[src/rtl/display_scan_controller.sv]
// Time-multiplexed 4-digit 7-segment scan controller for three BCD channels.
// Optional build macro LEADING_ZERO_BLANK_EN blanks leading zeros in the tens/hundreds slots.
module display_scan_controller #(
  parameter int SCAN_DIV    = 50000,
  parameter int DWELL_SCANS = 1000
) (
  input  logic       clk,
  input  logic       rst,
  input  logic [9:0] left_bcd,
  input  logic [9:0] middle_bcd,
  input  logic [9:0] right_bcd,
  input  logic       next_channel,
  input  logic       auto_mode,
  output logic [3:0] an_n,
  output logic [6:0] seg_n,
  output logic [1:0] channel
);
  // state        | meaning
  // DIG_UNITS    | units slot lit, an_n[0] low
  // DIG_TENS     | tens slot lit, an_n[1] low
  // DIG_HUNDREDS | hundreds slot lit, an_n[2] low
  // DIG_TAG      | channel tag slot lit, an_n[3] low; leaving it is the scan boundary
  typedef enum logic [1:0] {
    DIG_UNITS    = 2'd0,
    DIG_TENS     = 2'd1,
    DIG_HUNDREDS = 2'd2,
    DIG_TAG      = 2'd3
  } digit_t;

  localparam int PW = (SCAN_DIV > 1) ? $clog2(SCAN_DIV) : 1;
  localparam int DW = (DWELL_SCANS > 1) ? $clog2(DWELL_SCANS) : 1;
  localparam logic [PW-1:0] PRESC_LAST = PW'(SCAN_DIV - 1);
  localparam logic [DW-1:0] DWELL_LAST = DW'(DWELL_SCANS - 1);
  localparam logic [6:0] SEG_DASH  = 7'b0111111;
  localparam logic [6:0] SEG_BLANK = 7'b1111111;
`ifdef LEADING_ZERO_BLANK_EN
  localparam bit BLANK_EN = 1'b1;
`else
  localparam bit BLANK_EN = 1'b0;
`endif

  function automatic logic [6:0] seg_digit(input logic [3:0] d);
    case (d)
      4'd0:    return 7'b1000000;
      4'd1:    return 7'b1111001;
      4'd2:    return 7'b0100100;
      4'd3:    return 7'b0110000;
      4'd4:    return 7'b0011001;
      4'd5:    return 7'b0010010;
      4'd6:    return 7'b0000010;
      4'd7:    return 7'b1111000;
      4'd8:    return 7'b0000000;
      4'd9:    return 7'b0010000;
      default: return SEG_DASH;
    endcase
  endfunction

  logic [PW-1:0] presc;
  digit_t        digit;
  digit_t        digit_next;
  logic [9:0]    snapshot;
  logic          pending;
  logic [DW-1:0] dwell;
  logic          nc_prev;

  logic       slot_end, boundary, rise, advance;
  logic [1:0] chan_next;
  logic [9:0] live_bcd, shown_bcd;
  logic [6:0] seg_next;
  logic [3:0] an_next;

  always_comb begin
    slot_end   = (presc == PRESC_LAST);
    digit_next = digit_t'(digit + 2'd1);
    boundary   = slot_end && (digit == DIG_TAG);
    rise       = next_channel && !nc_prev;
    advance    = pending || (auto_mode && (dwell == DWELL_LAST));
    chan_next  = channel;
    if (advance) chan_next = (channel == 2'd2) ? 2'd0 : channel + 2'd1;
    case (chan_next)
      2'd0:    live_bcd = left_bcd;
      2'd1:    live_bcd = middle_bcd;
      default: live_bcd = right_bcd;
    endcase
    // the boundary edge shows the freshly sampled value, not the stale snapshot
    shown_bcd = boundary ? live_bcd : snapshot;
    an_next   = ~(4'b0001 << digit_next);
    case (digit_next)
      DIG_UNITS: seg_next = seg_digit(shown_bcd[3:0]);
      DIG_TENS: begin
        if (BLANK_EN && shown_bcd[9:8] == 2'd0 && shown_bcd[7:4] == 4'd0) seg_next = SEG_BLANK;
        else seg_next = seg_digit(shown_bcd[7:4]);
      end
      DIG_HUNDREDS: begin
        if (BLANK_EN && shown_bcd[9:8] == 2'd0) seg_next = SEG_BLANK;
        else if (shown_bcd[9:8] == 2'd3) seg_next = SEG_DASH;
        else seg_next = seg_digit({2'b00, shown_bcd[9:8]});
      end
      default: begin
        case (channel)
          2'd0:    seg_next = 7'b1000111;
          2'd1:    seg_next = 7'b1000110;
          default: seg_next = 7'b0101111;
        endcase
      end
    endcase
  end

  always_ff @(posedge clk or negedge rst) begin
    if (!rst) begin
      presc    <= PRESC_LAST;
      digit    <= DIG_TAG;
      an_n     <= 4'b1111;
      seg_n    <= SEG_BLANK;
      channel  <= 2'd0;
      snapshot <= '0;
      pending  <= 1'b0;
      dwell    <= '0;
      nc_prev  <= 1'b0;
    end else begin
      nc_prev <= next_channel;
      if (!auto_mode) dwell <= '0;
      if (rise) pending <= 1'b1;
      if (slot_end) begin
        presc <= '0;
        digit <= digit_next;
        an_n  <= an_next;
        seg_n <= seg_next;
        if (boundary) begin
          channel  <= chan_next;
          snapshot <= live_bcd;
          // an edge on the boundary cycle itself waits for the next boundary
          pending  <= rise;
          if (advance) dwell <= '0;
          else if (auto_mode) dwell <= dwell + 1'b1;
        end
      end else begin
        presc <= presc + 1'b1;
      end
    end
  end
endmodule

[config.mk]
export PLATFORM = ihp-sg13g2
export DESIGN_NAME = display_scan_controller
export DESIGN_NICKNAME = d
export VERILOG_FILES = /design/src/rtl/display_scan_controller.sv
export SDC_FILE = /design/constraint.sdc
export NUM_CORES = 1
export LEC_CHECK = 0
export ABC_AREA = 1
export BUFFER_PORTS_ARGS = -buffer_cell sg13g2_buf_4
export CAP_MARGIN = 20
export CORE_MARGIN = 20
export CORE_UTILIZATION = 52
export CTS_CLUSTER_SIZE = 6
export DETAILED_ROUTE_END_ITERATION = 7
export PLACE_DENSITY_LB_ADDON = 0.2
export SYNTH_ARGS = -nofsm -noshare
export SYNTH_HDL_FRONTEND = slang
export SYNTH_SLANG_ARGS = --single-unit
export TNS_END_PERCENT = 50
[constraint.sdc]
create_clock -name clk -period 1.65 [get_ports clk]
set_input_delay 0.0825 -clock clk [delete_from_list [all_inputs] [get_ports clk]]
set_output_delay 0.0825 -clock clk [all_outputs]
set_load 0.03 [all_outputs]
Yosys cells after proc, flatten, opt, wreduce, memory -nomap -nowiden
Memory sizes are Yosys's and may differ from the RTL's.
Cells that the tools add are included.
{"block": "classes", "n_addsub": 4, "mul": 0, "div_mod_pow": 0, "n_lt_le_gt_ge": 0, "eq_ne": 11, "shifts": 1, "n_mux": 17, "bitwise_logic": 1, "reduce_logical": 10}
{"op": "$mux W10", "n": 6}
{"op": "$pmux W7 S3", "n": 2}
{"op": "$pmux W10 S2", "n": 1}
{"op": "$add A16 B1 Y16 const B", "n": 1}
{"op": "$eq A16 B16 Y1 const B", "n": 1}
{"op": "$mux W16", "n": 1}
{"op": "$pmux W7 S2", "n": 1}
{"op": "$add A10 B1 Y10 const B", "n": 1}
{"op": "$eq A10 B10 Y1 const B", "n": 1}
{"op": "$eq A2 B2 Y1 const B", "n": 5}
{"op": "$eq A2 B1 Y1 const B", "n": 4}
{"op": "$logic_not A2 Y1", "n": 4}
{"op": "$mux W7", "n": 1}
{"op": "$add A2 B1 Y2 const B", "n": 2}
{"op": "$mux W2", "n": 2}
{"op": "$not A4 Y4", "n": 1}
{"op": "$shl A1 B2 Y4 const A", "n": 1}
{"op": "$logic_and A1 B1 Y1", "n": 3}
{"op": "$mux W1", "n": 3}
{"op": "$reduce_and A2 Y1", "n": 1}
{"op": "$logic_not A1 Y1", "n": 1}
{"op": "$logic_or A1 B1 Y1", "n": 1}
{"block": "totals", "register_bits": 53, "latch_bits": 0, "ramBits": 0, "romBits": 224, "inputBits": 34, "elab_cells": 55, "memories": 2}
{"memory": "(name not given)", "depth": 16, "word_bits": 7, "read_ports": 1, "rd_clocked_by_memory_dff": 0, "write_ports": 0, "line_no": "43", "rtl": "case (d)"}
{"memory": "(name not given)", "depth": 16, "word_bits": 7, "read_ports": 1, "rd_clocked_by_memory_dff": 0, "write_ports": 0, "line_no": "43"}

Longest topological paths before layout
Gate-level depths: netlist of the first run.
{"block": "logic_depth", "word_depth": 11, "depth_mapped": 19, "depth_no_buf": 19}

Worst setup path after synthesis of the first run
No wires, ideal clock.
{"block": "synth_path", "path_kind": "register -> register", "start": "reg presc[0]", "end": "reg presc[15]", "setup_ps": 121, "arrival_time_ps": 1427, "path_slack_ps": 103, "stages_incl_launch_ff": 18, "synth_period_minus_slack_ps": 1547, "path_cell_list": "dfrbpq_1 > nor2_2 > nand2_2 > nor2b_2 > and2_2 > nand2_2 > nor2_2 > inv_2 > nor2_2 > inv_2 > nor2_2 > inv_2 > nor2_2 > nand3_1 > nor2_2 > nand3b_1 > xor2_1 > nand2_1"}
{"block": "synth_via", "elab_chain_cells": 2, "word_cells_on_any_way": 3}
{"item": "start, declared", "line_no": "58", "rtl": "logic [PW-1:0] presc;"}
{"item": "start signal, assigned", "line_no": "138", "rtl": "presc <= presc + 1'b1;"}
{"item": "$add A16 B1 Y16 or $eq A16 B16 Y1 (tied branches)", "line_no": "138, 73"}
{"item": "$mux W16 *", "line_no": "124", "rtl": "if (slot_end) begin"}
Mark *: on every way between the ends. The rest lies on a longest branch, timed or not.
A chain may end at the register's enable or synchronous reset.

Final worst setup path of the first run
{"block": "layout_path", "start": "reg dwell[9]", "end": "reg seg_n[6]"}
{"block": "layout_via", "elab_chain_cells": 11, "word_cells_on_any_way": 17}
{"item": "start, declared", "line_no": "63", "rtl": "logic [DW-1:0] dwell;"}
{"item": "start signal, assigned", "line_no": "135", "rtl": "else if (auto_mode) dwell <= dwell + 1'b1;"}
{"item": "$eq A10 B10 Y1 *", "line_no": "77", "rtl": "advance = pending || (auto_mode && (dwell == DWELL_LAST));"}
{"item": "$logic_and A1 B1 Y1 *", "line_no": "77"}
{"item": "$logic_or A1 B1 Y1 *", "line_no": "77"}
{"item": "$mux W2 *", "line_no": "79", "rtl": "if (advance) chan_next = (channel == 2'd2) ? 2'd0 : channel + 2'd1;"}
{"item": "$eq A2 B1 Y1 or $logic_not A2 Y1 (tied branches)", "line_no": "80", "rtl": "case (chan_next)"}
{"item": "$pmux W10 S2 *", "line_no": "80"}
{"item": "$mux W10 *"}
{"item": "$eq A2 B2 Y1 (tied with other cells)", "line_no": "43"}
{"item": "$pmux W7 S3", "line_no": "43"}
{"item": "$mux W7", "line_no": "96", "rtl": "else if (shown_bcd[9:8] == 2'd3) seg_next = SEG_DASH;"}
{"item": "$pmux W7 S3 *", "line_no": "88", "rtl": "case (digit_next)"}
{"item": "end signal, assigned", "line_no": "128", "rtl": "seg_n <= seg_next;"}
{"item": "end, declared", "line_no": "15", "rtl": "output logic [6:0] seg_n,"}
Mark *: on every way between the ends. The rest lies on a longest branch, timed or not. The select of a mux whose other input is x is not followed.

==> reports/metrics.yaml, run 1 <==
outcome:
  status: "finished with violations"
  violations: "setup timing"
clocking:
  cts.clk_slew.worst_paths_ps: 50
  cts-htree-levels: 3
  cts_inserted_buffers: 9
  cts_tree: "done"
  clock-sinks: 53
  insertion_delay_ps: 230
  cts-root-buf: "buf_4"
  cts.path.max_buffers: 2
synth:
  yosys_warnings: 1
  syn_area_mm2: 0.00535
  yosysMostFrequentCell: "nand2_1"
  synth_common_cells: "nand2_1, dfrbpq_1, inv_1"
  synth_area_per_cell_um2: 14.2
  synth_area_leaders: "dfrbpq_1, nand2_1, nand3_1, inv_1, nor2_1"
  synth_largest_area_cell: "dfrbpq_1"
  synth_top_area_frac: 0.485
  seq_area_frac_synth: 0.485
  ys_ff_latch: 53
  synth.distinct_cells: 27
  synth_nets: 410
  ys.flop_type: "dfrbpq_1"
  netlist_instances: 376
die:
  die-area_mm2: 0.0200
  taps: 0
  core_area_mm2: 0.00995
  ios: 47
  initial_core_util: 0.538
  row_count: 26
  die_h_um: 141
  die_w_um: 141
placed_design:
  dpl.hpwl_mm: 8.06
  gp_congestion: 0.535
  placed_area_mm2: 0.00643
  placedCellCount: 476
  place_ws_ps: -111
  io_buffers: 46
route:
  dr.pass1.iters: 4
  viasPerCell: 5.44
  drtAntennaViolNets: 0
  wl_metal4_um: 210
  routedWlPerCell_um: 20.3
  wl_mm: 10.3
  first_iter_violations: 150
  drt-metal2-wl_mm: 5.35
  wl_metal3_mm: 4.78
  drc_errors: 0
  vias: 2771
setup_path:
  regToRegStartpoint: "dwell[9]$_DFF_PN0_"
  worstPathMaxFanout: 5
  regToRegSetupSlack_ps: -7
  cp.required_ps: 1750
  path_class: "flop to flop"
  worstSetupEndpointType: "flop"
  arrival_ps: 1750
  reg2reg_to: "seg_n[6]$_DFFE_PN1P_"
  reg2reg_depth: 17
  crit_path_start_kind: "flop"
timing:
  slew_viol_final: 0
  final.setup.tns_ps: -16.4
  hold_viol: 0
  setup_violations: 4
  fin_crit_sh: 1.00
  slew_headroom: 0.911
  max_freq_mhz: 604
  period_needed_ps: 1660
  worst_pin_slew_ps: 222
  fin_ws_ps: -6.95
  rsz0062_at_grt: "true"
  drv_fanout: 0
  fin_skew_ps: 5.02
power:
  power_frac_comb: 0.076
  pwr-share-clk: 0.204
  p_sw_frac: 0.156
  p_leak_nw: 239
  p_total_mw: 2.36
  ir_drop_v: 0.00355
  p_int_mw: 1.99
  power_switching_mw: 0.369
  power_density_mw_per_mm2: 346
  sequentialPowerShare: 0.720
global_route:
  antenna_found_initial: 0
  grt_util_all_layers: 0.0716
  metal4_usage: 0
  grt_pass1_wl_mm: 16.3
  grt_pass1_vias: 2857
  grt_max_degree: 9
  overflow: 0
  use_metal2: 0.175
  gr-max-usage-layer: "Metal2"
  use_metal3: 0.118
worst_hold_path:
  hp-class: "primary input to flop"
  min_from: "auto_mode"
  hold_end: "dwell[9]$_DFF_PN0_"
  min_delay_path_depth: 3
final_layout:
  nets: 542
  fill_cells: 486
  drive_above_1_share: 0.238
  post_layout_nonfiller_instances: 509
  fin_area_mm2: 0.00682
  area_growth_pct: 27.5
  antenna_cells: 0
flow_run:
  drv_cap: 0
[metrics by stage]
stage                      util  hold slack (ps)
after floorplan               -              115
after global placement    0.646              179
after detailed placement  0.646              179
after CTS                 0.670             21.4
after global routing      0.685             24.1
final                     0.685             33.6
[cells by family after synthesis]
logic type | count (synthesis) | synth area share
XOR/XNOR | 12 | 0.0325
AND/OR/NAND/NOR | 218 | 0.351
buffers and inverters | 55 | 0.0627
AO/OA/AOI/OAI | 38 | 0.0685
flip-flops | 53 | 0.485
[sequential cells by signal, indices dropped and copies added, names as in the netlist]
signal    count
presc        16
snapshot     10
an_n          4
pending       1
seg_n         7
dwell        10
channel       2
nc_prev       1
digit         2
[worst max-delay path, stage by stage, from the launching register on]
cell      delay [ps]
dfrbpq_1         200
nand2_1          100
nor3_2           130
nand2_2          100
nand2_2           70
nand2b_1          80
nand2_2           60
nor2_2            60
buf_1             80
nand2_2           30
nand2_2           50
o21ai_1          150
buf_1            110
buf_1             70
nor3_2            40
nor2_1            60
nand2_1           70
o21ai_1           50
[per-layer routing]
metal	vias to the layer above	part of all wire
Metal1	1506	-
Metal2	1226	0.52
Metal3	39	0.46
Metal4	0	0.020
Metal5	-	0
[layout by cell type, fill, tap and decap left out, drive strengths merged]
cell and count:
a21o 1, a21oi 18, a221oi 2, a22oi 1, and2 1, buf 134, dfrbpq 53, dlygate4sd3 1
inv 53, nand2 85, nand2b 14, nand3 43, nand3b 2, nand4 1, nor2 41, nor2b 17
nor3 14, o21ai 16, xnor2 9, xor2 3
[final cells by class]
cell class / count / area, um2 / area share
flip-flops and latches: 53 / 2600 / 0.381
multi-input cells: 268 / 2480 / 0.363
repair buffers: 126 / 1310 / 0.192
inverters: 50 / 287 / 0.0420
clock buffers: 9 / 131 / 0.0191
clock inverters: 3 / 16.3 / 0.00239
[power by group through the flow]
stage	sequential, mW	clock [mW]	combinational (mW)
finish	1.70	0.482	0.180
global route	1.70	0.540	0.194
CTS	1.70	0.498	0.174
detailed placement	1.72	0	0.170
global placement	1.72	0	0.168
floorplan	1.72	0	0.0715
[worst max-delay path by stage]
stage / cells after the start / end / from / slack, ps
6_report: 17 / seg_n[6]$_DFFE_PN1P_ / dwell[9]$_DFF_PN0_ / -7
5_1_grt: 19 / seg_n[5]$_DFFE_PN1P_ / dwell[1]$_DFF_PN0_ / -180
4_1_cts: 17 / seg_n[3]$_DFFE_PN1P_ / dwell[6]$_DFF_PN0_ / 0.4
3_5_place_dp: 16 / seg_n[6]$_DFFE_PN1P_ / dwell[9]$_DFF_PN0_ / -110
3_3_place_gp: 16 / seg_n[6]$_DFFE_PN1P_ / dwell[9]$_DFF_PN0_ / 0.3
2_1_floorplan: 17 / presc[15]$_DFF_PN1_ / presc[0]$_DFF_PN1_ / 100
[what timing repair did]
| item | in CTS | in global routing |
|---|---|---|
| setup buffers | 7 | 13 |
| endpoints found under the setup margin | 7 | 12 |
| gates resized for setup | 7 | 16 |
| endpoints found under the hold margin | 1 | 0 |
| pin swaps | 2 | 14 |
| hold buffers | 1 | 0 |
Note: power is estimated with default switching activity, not from simulation.
==> run 2, diff against run 1 <==
--- a/config.mk
+++ b/config.mk
@@ -5,11 +5,10 @@
 export SDC_FILE = /design/constraint.sdc
 export NUM_CORES = 1
 export LEC_CHECK = 0
-export ABC_AREA = 1
 export BUFFER_PORTS_ARGS = -buffer_cell sg13g2_buf_4
 export CAP_MARGIN = 20
 export CORE_MARGIN = 20
-export CORE_UTILIZATION = 52
+export CORE_UTILIZATION = 54
 export CTS_CLUSTER_SIZE = 6
 export DETAILED_ROUTE_END_ITERATION = 7
 export PLACE_DENSITY_LB_ADDON = 0.2
==> run 2 against run 1 <==
  * The run still ends with setup timing unresolved
  * Wire length grew 32%
  * Flip-flop and latch count unchanged
  * Final area up 21%
  * Die area up 13%
  * Critical path depth shrank 6
  * Power is 2.4% higher
  * Global-route usage rose by 1.3 points
  * Clock skew is 4.2 ps higher
  * Combinational power up 22%
==> reports/metrics.yaml, run 2 <==
final_layout:
  top_register: "presc"  # unchanged
  reg_top3: "presc x16, dwell x10, snapshot x10"  # unchanged
  drive_above_1_share: 0.201  # was 0.238
  fill_cells: 549  # was 486
  fin_area_mm2: 0.00824  # was 0.00682 mm2
  nets: 611  # was 542
  final_common_cell: "buf_1"  # unchanged
  area_growth_pct: 25.2  # was 27.5%
  antenna_cells: 0  # unchanged
  post_layout_nonfiller_instances: 581  # was 509
  layout_common_cells: "buf_1, buf_4, dfrbpq_1"  # was buf_1, nand2_1, buf_4
  largest_reg_flops: 16  # unchanged
worst_hold_path:
  hp-class: "primary input to asynchronous set/reset pin"  # was primary input to flop
synth:
  yosysMostFrequentCell: "dfrbpq_1"  # was nand2_1
  ys.flop_type: "dfrbpq_1"  # unchanged
  ys_ff_latch: 53  # unchanged
  synth_top_area_frac: 0.394  # was 0.485
  synth_area_per_cell_um2: 15.9  # was 14.2 um2
  synth_common_cells: "dfrbpq_1, mux2_1, o21ai_1"  # was nand2_1, dfrbpq_1, inv_1
  synth_largest_area_cell: "dfrbpq_1"  # unchanged
  synth.distinct_cells: 37  # was 27
  synth_nets: 449  # was 410
  syn_area_mm2: 0.00658  # was 0.00535 mm2
  yosys_warnings: 1  # unchanged
  seq_area_frac_synth: 0.394  # was 0.485
  synth_area_leaders: "dfrbpq_1, mux2_1, o21ai_1, a22oi_1, nand2_1"  # was dfrbpq_1, nand2_1, nand3_1, inv_1, nor2_1
  netlist_instances: 415  # was 376
timing:
  slew_viol_final: 0  # unchanged
  fin_skew_ps: 9.20  # was 5.02 ps
  max_freq_mhz: 558  # was 604 MHz
  fin_ws_ps: -143  # was -6.95 ps
  period_needed_ps: 1790  # was 1660 ps
  drv_fanout: 0  # unchanged
  setup_violations: 7  # was 4
  rsz0062_at_grt: "true"  # unchanged
  whs_ps: 58.9  # was 33.6 ps
  slew_headroom: 0.903  # was 0.911
  worst_pin_slew_ps: 243  # was 222 ps
  hold_viol: 0  # unchanged
  fin_crit_sh: 1.09  # was 1.00
die:
  taps: 0  # unchanged
  ios: 47  # unchanged
  die_h_um: 150  # was 141 um
  die-area_mm2: 0.0226  # was 0.0200 mm2
  die_w_um: 150  # was 141 um
  initial_core_util: 0.566  # was 0.538
  row_count: 28  # was 26
  core_area_mm2: 0.0116  # was 0.00995 mm2
global_route:
  antenna_found_initial: 0  # unchanged
  grt_pass1_wl_mm: 21.7  # was 16.3 mm
  grt_max_degree: 9  # unchanged
  grt_pass1_vias: 3568  # was 2857
  overflow: 0  # unchanged
  grt_util_all_layers: 0.0842  # was 0.0716
clocking:
  cts_inserted_buffers: 9  # unchanged
  cts.path.max_buffers: 2  # unchanged
  cts_tree: "done"  # unchanged
  cts-root-buf: "buf_4"  # unchanged
  clock-sinks: 53  # unchanged
  cts.clk_slew.worst_paths_ps: 50  # about the same
  insertion_delay_ps: 240  # was 230 ps
  cts-htree-levels: 3  # unchanged
setup_path:
  timing.critical_path.buf_inv: 2  # was 3
  worstPathCellList: "nand4_1 > or2_1 > o21ai_1 > buf_8 > a22oi_1 > a22oi_1 > buf_2 > mux2_2 > o21ai_1 > nand3_1 > o21ai_1"  # was nand2_1 > nor3_2 > nand2_2 > nand2_2 > nand2b_1 > nand2_2 > nor2_2 > buf_1 > nand2_2 > nand2_2 > o21ai_1 > buf_1 > buf_1 > nor3_2 > nor2_1 > nand2_1 > o21ai_1
  crit_path_start_kind: "flop"  # unchanged
  cp_common_cell: "o21ai_1"  # was nand2_2
  reg2reg_depth: 11  # was 17
  slowest_delay_ps: 200  # about the same
  worstPathMaxFanout: 7  # was 5
  crit_family: "compound AO/OA/AOI/OAI gates"  # was simple AND/OR/NAND/NOR gates
  cp.required_ps: 1750  # about the same
  regToRegStartpoint: "dwell[8]$_DFF_PN0_"  # was dwell[9]$_DFF_PN0_
  arrival_ps: 1900  # was 1750 ps
  path_class: "flop to flop"  # unchanged
  regToRegSetupSlack_ps: -140  # was -7 ps
  worstSetupEndpointType: "flop"  # unchanged
  slowest_stage: "dfrbpq_1"  # unchanged
  reg2reg_to: "seg_n[4]$_DFFE_PN1P_"  # was seg_n[6]$_DFFE_PN1P_
outcome:
  status: "finished with violations"  # unchanged
  violations: "setup timing"  # unchanged
route:
  drt-metal2-wl_mm: 6.92  # was 5.35 mm
  viasPerCell: 6.01  # was 5.44
  wl_metal4_um: 823  # was 210 um
  first_iter_violations: 216  # was 150
  drc_errors: 0  # unchanged
  routedWlPerCell_um: 23.5  # was 20.3 um
  wl_metal3_mm: 5.89  # was 4.78 mm
  drtAntennaViolNets: 0  # unchanged
  dr.pass1.iters: 5  # was 4
  wl_mm: 13.6  # was 10.3 mm
  vias: 3493  # was 2771
placed_design:
  place_ws_ps: -172  # was -111 ps
  placed_area_mm2: 0.00784  # was 0.00643 mm2
  dpl.hpwl_mm: 10.9  # was 8.06 mm
  placedCellCount: 549  # was 476
  gp_congestion: 0.508  # was 0.535
  io_buffers: 46  # unchanged
power:
  p_leak_nw: 266  # was 239 nW
  ir_drop_v: 0.00497  # was 0.00355 V
  power_density_mw_per_mm2: 293  # was 346 mW/mm2
flow_run:
  drv_cap: 0  # unchanged
[run 2: cell count changes in the layout (fill, tap and decap cells not counted), moves of 9 or more]
| cell | previous run | this run |
|---|---|---|
| a22oi_1 | 1 | 24 |
| nand3_1 | 43 | 18 |
| nand2b_1 | 14 | 4 |
| nor2_1 | 31 | 22 |
| nand2_2 | 22 | 1 |
| buf_1 | 68 | 114 |
| mux2_1 | 0 | 40 |
| nand2_1 | 63 | 33 |
| a21oi_1 | 17 | 4 |
| o21ai_1 | 16 | 39 |
| xor2_1 | 3 | 14 |
| buf_2 | 7 | 19 |
| inv_1 | 47 | 28 |
| nand4_1 | 1 | 21 |
[run 2: report_power, final]
group          internal, mW  switching, mW
Sequential             1.68        0.00703
Combinational         0.113          0.106
Clock                 0.227          0.284
[run 2: kinds of logic after synthesis]
| logic type | share of synthesized area |
|---|---|
| AO/OA/AOI/OAI | 0.123 |
| AND/OR/NAND/NOR | 0.213 |
| buffers and inverters | 0.0935 |
| flip-flops | 0.394 |
| XOR/XNOR | 0.0507 |
| multiplexers | 0.125 |
[run 2: repair_timing]
item                                   CTS  global route
setup buffers                            9             9
hold buffers                             1             0
pin swaps                               16            30
setup endpoints to repair               10            21
resized for setup                        9            12
endpoints found under the hold margin    1             0
[run 2: per-stage QoR]
stage	TNS, ps	util	power, mW
after floorplan	-142	-	1.81
after global placement	-463	0.674	1.91
after detailed placement	-899	0.674	1.92
after CTS	-863	0.700	2.42
after global routing	-1800	0.709	2.49
final	-763	0.709	2.42
[run 2: layer usage]
| metal | GRT usage | up-vias | share of wire |
|---|---|---|---|
| Metal3 | 0.129 | 121 | 0.43 |
| Metal4 | 0.00766 | 2 | 0.060 |
| Metal2 | 0.211 | 1544 | 0.51 |
| Metal5 | 0 | - | 0 |
| Metal1 | - | 1826 | - |
[run 2: final cells by class]
cell class / count / area (um2) / area share
Multi-Input combinational cell: 298 / 3440 / 0.418
Sequential cell: 53 / 2600 / 0.316
Timing Repair Buffer: 188 / 1880 / 0.228
Inverter: 27 / 154 / 0.0187
Clock buffer: 12 / 152 / 0.0185
Clock inverter: 3 / 16.3 / 0.00198
[run 2: worst reg2reg max path: stages (launching register included)]
cell and delay [ps]:
dfrbpq_1 200, nand4_1 150, or2_1 170, o21ai_1 150, buf_8 120, a22oi_1 90
a22oi_1 180, buf_2 130, mux2_2 180, o21ai_1 100, nand3_1 100, o21ai_1 100
[run 2: how the worst max path moves through the flow]
| stage | startpoint | slack (ps) | endpoint | depth (start not counted) |
|---|---|---|---|---|
| after floorplan | presc[1]$_DFF_PN1_ | -50 | seg_n[0]$_DFFE_PN1P_ | 11 |
| after global routing | presc[1]$_DFF_PN1_ | -270 | seg_n[3]$_DFFE_PN1P_ | 12 |
| after global placement | presc[13]$_DFF_PN0_ | -70 | seg_n[5]$_DFFE_PN1P_ | 12 |
| after detailed placement | dwell[8]$_DFF_PN0_ | -170 | seg_n[0]$_DFFE_PN1P_ | 11 |
| final | dwell[8]$_DFF_PN0_ | -140 | seg_n[4]$_DFFE_PN1P_ | 11 |
| after CTS | presc[0]$_DFF_PN1_ | -140 | seg_n[4]$_DFFE_PN1P_ | 11 |
==> run 3, diff against run 2 <==
--- a/config.mk
+++ b/config.mk
@@ -7,11 +7,11 @@
 export LEC_CHECK = 0
 export BUFFER_PORTS_ARGS = -buffer_cell sg13g2_buf_4
 export CAP_MARGIN = 20
-export CORE_MARGIN = 20
 export CORE_UTILIZATION = 54
 export CTS_CLUSTER_SIZE = 6
 export DETAILED_ROUTE_END_ITERATION = 7
 export PLACE_DENSITY_LB_ADDON = 0.2
+export SETUP_SLACK_MARGIN = 0.05
 export SYNTH_ARGS = -nofsm -noshare
 export SYNTH_HDL_FRONTEND = slang
 export SYNTH_SLANG_ARGS = --single-unit
==> run 3 against run 2 <==
  * Register-to-register slack barely moved
  * Non-clock buffer count rose by 7
  * Die area fell by 6.5%
  * The run still ends with setup timing unresolved
  * Largest cell class unchanged
  * Largest power group unchanged
  * Clock power fell by 2%
==> reports/metrics.yaml, run 3 (synthesized netlist as in run 2, its figures left out) <==
route:
  drtAntennaViolNets: 0  # unchanged
  routedWlPerCell_um: 22.2  # was 23.5 um
  first_iter_violations: 286  # was 216
  dr.pass1.iters: 4  # was 5
  viasPerCell: 6.01  # about the same
  drc_errors: 0  # unchanged
  vias: 3534  # was 3493
  wl_mm: 13.1  # was 13.6 mm
die:
  core_area_mm2: 0.0116  # unchanged
  taps: 0  # unchanged
  ios: 47  # unchanged
  row_count: 28  # unchanged
  initial_core_util: 0.566  # unchanged
  die_h_um: 145  # was 150 um
  die-area_mm2: 0.0211  # was 0.0226 mm2
  die_w_um: 145  # was 150 um
setup_path:
  slowest_stage: "dfrbpq_1"  # unchanged
  worstPathCellList: "nor4_2 > nand4_1 > buf_2 > nor2_2 > buf_2 > and4_1 > a22oi_1 > buf_1 > a221oi_1 > nand3b_1 > o21ai_1 > o21ai_1"  # was nand4_1 > or2_1 > o21ai_1 > buf_8 > a22oi_1 > a22oi_1 > buf_2 > mux2_2 > o21ai_1 > nand3_1 > o21ai_1
  worstPathMaxFanout: 7  # unchanged
  slowest_delay_ps: 200  # about the same
  timing.critical_path.buf_inv: 3  # was 2
  arrival_ps: 1880  # was 1900 ps
  crit_family: "simple AND/OR/NAND/NOR gates"  # was compound AO/OA/AOI/OAI gates
  worstSetupEndpointType: "flop"  # unchanged
  path_class: "flop to flop"  # unchanged
  crit_path_start_kind: "flop"  # unchanged
  cp.required_ps: 1750  # about the same
placed_design:
  placed_area_mm2: 0.00786  # was 0.00784 mm2
  io_buffers: 46  # unchanged
  gp_congestion: 0.502  # was 0.508
  dpl.hpwl_mm: 10.4  # was 10.9 mm
clocking:
  cts.clk_slew.worst_paths_ps: 50  # about the same
  cts-root-buf: "buf_4"  # unchanged
  cts.path.max_buffers: 2  # unchanged
  cts-htree-levels: 3  # unchanged
  cts_tree: "done"  # unchanged
  insertion_delay_ps: 230  # was 240 ps
  clock-sinks: 53  # unchanged
  cts_inserted_buffers: 9  # unchanged
worst_hold_path:
  hp-class: "primary input to asynchronous set/reset pin"  # unchanged
timing:
  setup_violations: 7  # unchanged
  max_freq_mhz: 559  # was 558 MHz
  fin_crit_sh: 1.08  # was 1.09
  rsz0062_at_grt: "true"  # unchanged
  fin_skew_ps: 9.49  # was 9.20 ps
  slew_viol_final: 0  # unchanged
  period_needed_ps: 1790  # about the same
  hold_viol: 0  # unchanged
  worst_pin_slew_ps: 242  # was 243 ps
  fin_ws_ps: -139  # was -143 ps
  slew_headroom: 0.904  # was 0.903
  drv_fanout: 0  # unchanged
  whs_ps: 51.1  # was 58.9 ps
final_layout:
  fin_area_mm2: 0.00828  # was 0.00824 mm2
  fill_cells: 574  # was 549
  area_growth_pct: 25.8  # was 25.2%
  layout_common_cells: "buf_1, buf_4, dfrbpq_1"  # unchanged
  nets: 618  # was 611
  reg_top3: "presc x16, dwell x10, snapshot x10"  # unchanged
  largest_reg_flops: 16  # unchanged
  top_register: "presc"  # unchanged
  final_common_cell: "buf_1"  # unchanged
  multi_input_area_mm2: 0.00343  # was 0.00344 mm2
  seqCellArea_mm2: 0.00260  # about the same
  drive_above_1_share: 0.196  # was 0.201
  antenna_cells: 0  # unchanged
power:
  p_total_mw: 2.41  # was 2.42 mW
  p_leak_nw: 258  # was 266 nW
  power_density_mw_per_mm2: 291  # was 293 mW/mm2
  p_sw_frac: 0.160  # was 0.164
  sequentialPowerShare: 0.700  # was 0.698
  power_switching_mw: 0.386  # was 0.397 mW
  ir_drop_v: 0.00315  # was 0.00497 V
  power_frac_comb: 0.092  # was 0.091
  p_int_mw: 2.02  # about the same
  pwr-share-clk: 0.208  # was 0.212
global_route:
  overflow: 0  # unchanged
  grt_pass1_vias: 3566  # was 3568
  antenna_found_initial: 0  # unchanged
  grt_max_degree: 9  # unchanged
  grt_util_all_layers: 0.0836  # was 0.0842
  grt_pass1_wl_mm: 21.2  # was 21.7 mm
outcome:
  violations: "setup timing"  # unchanged
  status: "finished with violations"  # unchanged
flow_run:
  drv_cap: 0  # unchanged
## run 3: through the flow
step	instances	setup slack (ps)	setup TNS, ps	util
2_1_floorplan	415	-50.0	-142	-
3_3_place_gp	554	-75.7	-329	0.676
3_5_place_dp	554	-133	-667	0.676
4_1_cts	577	-105	-555	0.701
5_1_grt	588	-282	-1880	0.712
6_report	588	-139	-785	0.712
## run 3: cell type report
| type | count | area share |
|---|---|---|
| flip-flops and latches | 53 | 0.314 |
| repair buffers | 195 | 0.232 |
| clock buffers | 12 | 0.0184 |
| multi-input cells | 298 | 0.415 |
| clock inverters | 3 | 0.00197 |
| inverters | 27 | 0.0186 |
## run 3: worst paths after layout
check / startpoint / end / slack (ps) / cells after the start
max: presc[10]$_DFF_PN0_ / seg_n[0]$_DFFE_PN1P_ / -140 / 12
min: rst / presc[6]$_DFF_PN1_ / 50 / 1
max reg2reg: presc[10]$_DFF_PN0_ / seg_n[0]$_DFFE_PN1P_ / -140 / 12
min reg2reg: an_n[3]$_DFFE_PN1P_ / an_n[3]$_DFFE_PN1P_ / 280 / 2
max in group asynchronous: rst / nc_prev$_DFF_PN0_ / 1060 / 3
min in group clk: auto_mode / dwell[0]$_DFF_PN0_ / 90 / 3
## run 3: power by group through the flow
stage	sequential, mW	clock, mW	combinational, mW
2_1_floorplan	1.71	0	0.100
4_1_cts	1.69	0.514	0.215
6_report	1.69	0.501	0.222
3_3_place_gp	1.71	0	0.205
5_1_grt	1.69	0.562	0.240
3_5_place_dp	1.71	0	0.211
## run 3: layer usage
metal | track usage | routed length (um)
Metal3 | 0.127 | 5510
Metal4 | 0 | 509
Metal2 | 0.218 | 7060
Metal5 | 0 | 0
## run 3: what timing repair did
action	4_1_cts	5_1_grt
pin swaps	18	21
hold buffers	1	0
hold endpoints to repair	1	0
gates resized for setup	12	11
endpoints found under the setup margin	9	23
setup buffers	7	11
